**src/rtl/dbscan_stream_ctrl.sv**
```systemverilog
// Frame controller feeding the DBSCAN magnitude counter: loads a frame with
// insertion sort, streams it in ascending order, then captures the cluster count.
module dbscan_stream_ctrl #(
   parameter int N       = 64,
   parameter int W       = 10,
   parameter int CAP_LAT = 1
) (
   input  logic         clk_i,
   input  logic         reset_i,
   input  logic [W-1:0] in_data_i,
   input  logic         in_valid_i,
   input  logic         in_last_i,
   output logic         in_ready_o,
   output logic [W-1:0] out0_o,
   output logic         start_o,
   output logic         final_o,
   output logic         ds_reset_o,
   input  logic [W-1:0] count_in_i,
   output logic [W-1:0] result_o,
   output logic         result_valid_o,
   output logic         busy_o
);

   // state  | meaning
   // LOAD   | accept samples, insertion-sort into slots
   // PREP   | one-cycle ds_reset strobe to the counter
   // STREAM | out0 = slot[k] with start high, one slot per cycle
   // FINAL  | one-cycle final strobe, out0 holds last value
   // WAIT   | CAP_LAT cycles for the counter to settle
   // DONE   | result_valid pulse, frame storage cleared
   localparam int CW = $clog2(N + 1);
   localparam int IW = $clog2(N);
   localparam int WW = (CAP_LAT > 1) ? $clog2(CAP_LAT) : 1;

   typedef enum logic [2:0] {
      ST_LOAD,
      ST_PREP,
      ST_STREAM,
      ST_FINAL,
      ST_WAIT,
      ST_DONE
   } state_e;

   state_e          state_q;
   logic [CW-1:0]   cnt_q;
   logic [CW-1:0]   k_q;
   logic [WW-1:0]   wait_q;
   logic [W-1:0]    slot_q [N];
   logic [N-1:0]    valid_q;
   logic [W-1:0]    slot_d [N];
   logic [N-1:0]    valid_d;
   logic [N-1:0]    le;
   logic [W-1:0]    out0_q;
   logic            start_q;
   logic            final_q;
   logic            ds_reset_q;
   logic [W-1:0]    result_q;
   logic            result_valid_q;
   logic            accept;

   assign in_ready_o     = (state_q == ST_LOAD) && (cnt_q < CW'(N));
   assign accept         = in_valid_i && in_ready_o;
   assign busy_o         = (state_q != ST_LOAD);
   assign out0_o         = out0_q;
   assign start_o        = start_q;
   assign final_o        = final_q;
   assign ds_reset_o     = ds_reset_q;
   assign result_o       = result_q;
   assign result_valid_o = result_valid_q;

   // Invalid slots act as +infinity, so the new sample lands after every
   // valid slot that is <= it, which keeps equal values in arrival order.
   always_comb begin
      slot_d  = slot_q;
      valid_d = valid_q;
      le      = '0;
      for (int i = 0; i < N; i++) begin
         le[i] = valid_q[i] && (slot_q[i] <= in_data_i);
      end
      if (!le[0]) begin
         slot_d[0]  = in_data_i;
         valid_d[0] = 1'b1;
      end
      for (int i = 1; i < N; i++) begin
         if (!le[i]) begin
            if (le[i-1]) begin
               slot_d[i]  = in_data_i;
               valid_d[i] = 1'b1;
            end else begin
               slot_d[i]  = slot_q[i-1];
               valid_d[i] = valid_q[i-1];
            end
         end
      end
   end

   always_ff @(posedge clk_i or posedge reset_i) begin
      if (reset_i) begin
         state_q        <= ST_LOAD;
         cnt_q          <= '0;
         k_q            <= '0;
         wait_q         <= '0;
         valid_q        <= '0;
         for (int i = 0; i < N; i++) begin
            slot_q[i] <= '0;
         end
         out0_q         <= '0;
         start_q        <= 1'b0;
         final_q        <= 1'b0;
         ds_reset_q     <= 1'b0;
         result_q       <= '0;
         result_valid_q <= 1'b0;
      end else begin
         case (state_q)
            ST_LOAD: begin
               if (accept) begin
                  slot_q  <= slot_d;
                  valid_q <= valid_d;
                  cnt_q   <= cnt_q + CW'(1);
                  if (in_last_i || (cnt_q == CW'(N - 1))) begin
                     state_q    <= ST_PREP;
                     ds_reset_q <= 1'b1;
                  end
               end
            end
            ST_PREP: begin
               ds_reset_q <= 1'b0;
               start_q    <= 1'b1;
               out0_q     <= slot_q[0];
               k_q        <= CW'(1);
               state_q    <= ST_STREAM;
            end
            ST_STREAM: begin
               if (k_q == cnt_q) begin
                  start_q <= 1'b0;
                  final_q <= 1'b1;
                  state_q <= ST_FINAL;
               end else begin
                  out0_q <= slot_q[k_q[IW-1:0]];
                  k_q    <= k_q + CW'(1);
               end
            end
            ST_FINAL: begin
               final_q <= 1'b0;
               out0_q  <= '0;
               wait_q  <= WW'(CAP_LAT - 1);
               state_q <= ST_WAIT;
            end
            ST_WAIT: begin
               if (wait_q == '0) begin
                  result_q       <= count_in_i;
                  result_valid_q <= 1'b1;
                  state_q        <= ST_DONE;
               end else begin
                  wait_q <= wait_q - WW'(1);
               end
            end
            ST_DONE: begin
               result_valid_q <= 1'b0;
               cnt_q          <= '0;
               k_q            <= '0;
               valid_q        <= '0;
               state_q        <= ST_LOAD;
            end
            default: state_q <= ST_LOAD;
         endcase
      end
   end

endmodule

```
**config.mk**
```make
export PLATFORM = asap7
export DESIGN_NAME = dbscan_stream_ctrl
export DESIGN_NICKNAME = d
export VERILOG_FILES = /design/src/rtl/dbscan_stream_ctrl.sv
export SDC_FILE = /design/constraint.sdc
export NUM_CORES = 2
export LEC_CHECK = 0
export ABC_AREA = 1
export BUFFER_PORTS_ARGS = -buffer_cell BUFx2_ASAP7_75t_R
export CAP_MARGIN = 20
export CORE_MARGIN = 1.5
export CORE_UTILIZATION = 40
export CORNER = TC
export CTS_CLUSTER_DIAMETER = 40
export CTS_CLUSTER_SIZE = 12
export DETAILED_ROUTE_END_ITERATION = 8
export PLACE_DENSITY = 0.53
export SYNTH_ARGS = -nofsm -noshare
export SYNTH_HDL_FRONTEND = slang
export SYNTH_SLANG_ARGS = --single-unit
export TNS_END_PERCENT = 100
```
**constraint.sdc**
```tcl
# times in ps, capacitances in fF
create_clock -name clk_i -period 3510 [get_ports clk_i]
set_clock_uncertainty 10 [all_clocks]
set_input_delay 702 -clock clk_i [delete_from_list [all_inputs] [get_ports clk_i]]
set_output_delay 702 -clock clk_i [all_outputs]
set_load 2 [all_outputs]
```
==> impl_results.md <==
- Avg Inst Size Synth: 0.119 sq um
- Detailed Place HPWL: 24.2 mm
- First-pass GRT wire length: 52.2 mm
- IO Pins: 50
- Routed M2 length: 14.1 mm
- Diodes inserted: 0
- M4 Wirelength: 3.09 mm
- DRT iter0 DRCs: 1601
- Register area share after synthesis: 22.5%
- Die Ht: 59.0 microns
- Slew Viols, Final: 0
- Worst-Skew Late Latency: 121 ps
- Hold Buf Count CTS: 0
- Clock tree from TritonCTS: done
- HP Class: reg -> reg
- Crit path buffers/inverters: 3
- Grt ovf: 0
- Footprint of the multi-input gates: 838 sq um
- Cell repeated most along the worst path: NAND2x1
- Routability cong.: 0.596
- CP Cell Sequence: BUFx6f -> BUFx3 -> BUFx3 -> XOR2x2 -> NAND2x1 -> NOR2x2 -> NAND2x1 -> NOR2x1 -> AOI21x1 -> NOR2x1 -> NAND2x1 -> AOI22x1
- Clock buffer count from CTS: 76
- Post-Syn Area: 1250 sq um
- Post-layout min period: 1254 ps
- Setup CP Type: in -> reg
- Max-Cap Viols: 0
- Post-synth top area cell: DFFASRHQNx1
- DRT Wirelength: 36.1 mm
- Startpoint types: input port
- Slowest stage delay, CP: 96 ps
- Vias per std cell: 8.37
- Number of synthesis warnings: 1
- Total number of vias: 93200
- Hold Fails Final Rpt: 0
- Worst Setup End Kind: flop
- FFs w/ async S/R, synth: 100%
- Most frequent cells in the layout: OAI21x1, NAND2x1, INVx1, NOR2x1
- Final nets: 10500
- Fillers: 15800
- Crit path max-delay family: simple AND/OR/NAND/NOR gates
- Setup TNS: 0 ps
- # H-tree levels: 3
- Core Region: 3110 sq um
- RSZ-0062 raised after global routing: false
- R2R cell count: 9
- Worst Hold Slack: 59.1 ps
- Clock Path Buffers: 4
- Global Route Usage Sum: 12.1%
- PostCTS Resize Cnt: 0
- Die width: 59.0 microns
- Main combinational cell family by area after synthesis: compound AO/OA/AOI/OAI gates
- Clock sink count: 745
- Relative slew margins: 7.05%
- Crit path depth: 12
- Top post-synthesis cells by area: DFFASRHQNx1, OAI21x1, NAND2x1
- Top achievable clock speed: 0.797 GHz
- WP data arrival: 1344 ps
- Adder-cell share of the synthesized area: 0.984%
- Top FF cell, synth: DFFASRHQNx1
- XOR/XNOR Fraction of Synth Area: 7.15%
- Netlist cell types: 38
- Period utilisation layout: 35.7%
- WP data required: 3600 ps
- Vias in the first global route: 82300
- Finish-stage setup viols: 0
- Synth Instances: 10500
- PortBufs: 49
- CP max FO: 64
- FF/Latch Area: 282 sq um
- Cells on Worst Hold Path: 2
- Clk root buf: BUFx16f
- Pleak: 1110 nW
- Pin count of the biggest net entering global routing: 99
- Register bit total from synthesis: 745
- Status: finished, final reports clean
- Setup bufs post-CTS: 0
- WL/cell: 3.24 microns
- Detail Route Antenna Nets: 0
- Peak VDD IR: 0.000392 V
- Initial cell density of the core: 40.3%
- Compound-Gate Fraction of Synth Area: 32.2%
- Commonest non-fill, non-tap cell in the layout: OAI21x1
- P&R area growth vs syn: 1.38%
- Share of cells above drive strength 1: 12.8%
- Routed M3 length: 18.2 mm
- Pwr Density: 436 nW/um^2
- Die area: 3480 sq um
- Worst Tran Pin Value: 297 ps
- Yosys top cell area share: 22.5%
- DRC: 0
- Simple-gate share of the synthesized area: 26.5%
- Worst-path clk slew: 12 ps
- DR pass1 iterations: 5
- Final Total Pwr: 0.000554 W
- Row count: 206
- CP max stage cell: NOR2x1
-- worst paths after layout --
path,start,endpoint,slack [ps]
worst max register to register,state_q[0]$_DFFE_PP0P_,slot_q[227]$_DFFE_PP0P_,2630
max in group asynchronous,reset_i,slot_q[239]$_DFFE_PP0P_,2372
worst min register to register,start_o$_DFFE_PP0P_,start_o$_DFFE_PP0P_,59
worst min-delay path,start_o$_DFFE_PP0P_,start_o$_DFFE_PP0P_,59
worst max-delay path,in_data_i[8],valid_q[36]$_DFFE_PP0P_,2256
min in group asynchronous,reset_i,slot_q[592]$_DFFE_PP0P_,583
-- per-layer routing --
layer | track usage, % | up-vias | part of all wire (%)
M7 | 0 | - | 0
M6 | 0 | 0 | 0
M5 | 1.52 | 2 | 1.8
M4 | 2.19 | 394 | 8.6
M3 | 25.6 | 4900 | 51
M2 | 29.1 | 54600 | 39
M1 | - | 33300 | -
-- flip-flops by register name, indices dropped and copies added, names as in the netlist, 3 cells and up --
signal / flops
cnt_q: 7
k_q: 7
out0_o: 10
result_o: 10
slot_q: 640
state_q: 3
valid_q: 64
-- logic make-up after synthesis --
group           after synthesis
compound gates             3507
simple gates               3521
buf+inv                    2093
other cells                   1
flops                       745
xor+xnor                    558
fa+ha+maj                    94
-- report_power, final --
part | total (W) | switching, W | internal, W
logic | 0.0000857 | 0.0000558 | 0.0000289
clock network | 0.000326 | 0.000112 | 0.000215
registers | 0.000142 | 0 | 0.000142
total | 0.000554 | 0.000167 | 0.000386
-- per-stage QoR --
step                      instances  setup WS [ps]  util (%)  instance area, sq um
final                         11100           2256      40.8                  1270
after global routing          11100           2256      40.8                  1270
after CTS                     11100           2271      40.8                  1270
after detailed placement      11100           2167      39.8                  1240
after global placement        11100           2123      39.7                  1240
after floorplan               11300            709         -                  1290
-- area by class of cell --
| type | instances | area share, % |
|---|---|---|
| multi-input cells | 7680 | 65.9 |
| flip-flops and latches | 745 | 22.2 |
| inverters | 1103 | 3.86 |
| clock buffers | 79 | 2.61 |
| tie cells | 745 | 2.56 |
| well taps | 620 | 1.42 |
| repair buffers | 168 | 1.35 |
| clock inverters | 2 | 0.0413 |
-- worst reg2reg max path, delay by kind of cell (launching register included) --
kind / cells / stage delay (ps)
buffers and inverters: 4 / 381
AND/OR/NAND/NOR: 3 / 203
AO/OA/AOI/OAI: 2 / 152
flip-flops: 1 / 107
-- synthesized netlist by cell type, types with 19 or more instances --
master	number
AND3x1	538
BUFx4f	44
NAND3x1	226
AOI22x1	57
MAJx2	94
AO21x1	358
BUFx4	21
XOR2x2	430
NAND2x1	1378
NOR2x1	987
DFFASRHQNx1	745
OA21x2	115
BUFx2	634
BUFx6f	54
AOI21x1	654
AOI211x1	90
AND2x2	254
NOR3x1	54
OAI21x1	2212
NAND2x2	19
BUFx3	212
XNOR2x2	121
NOR2x2	26
INVx1	1092
Power figures use the tool's default switching activity.
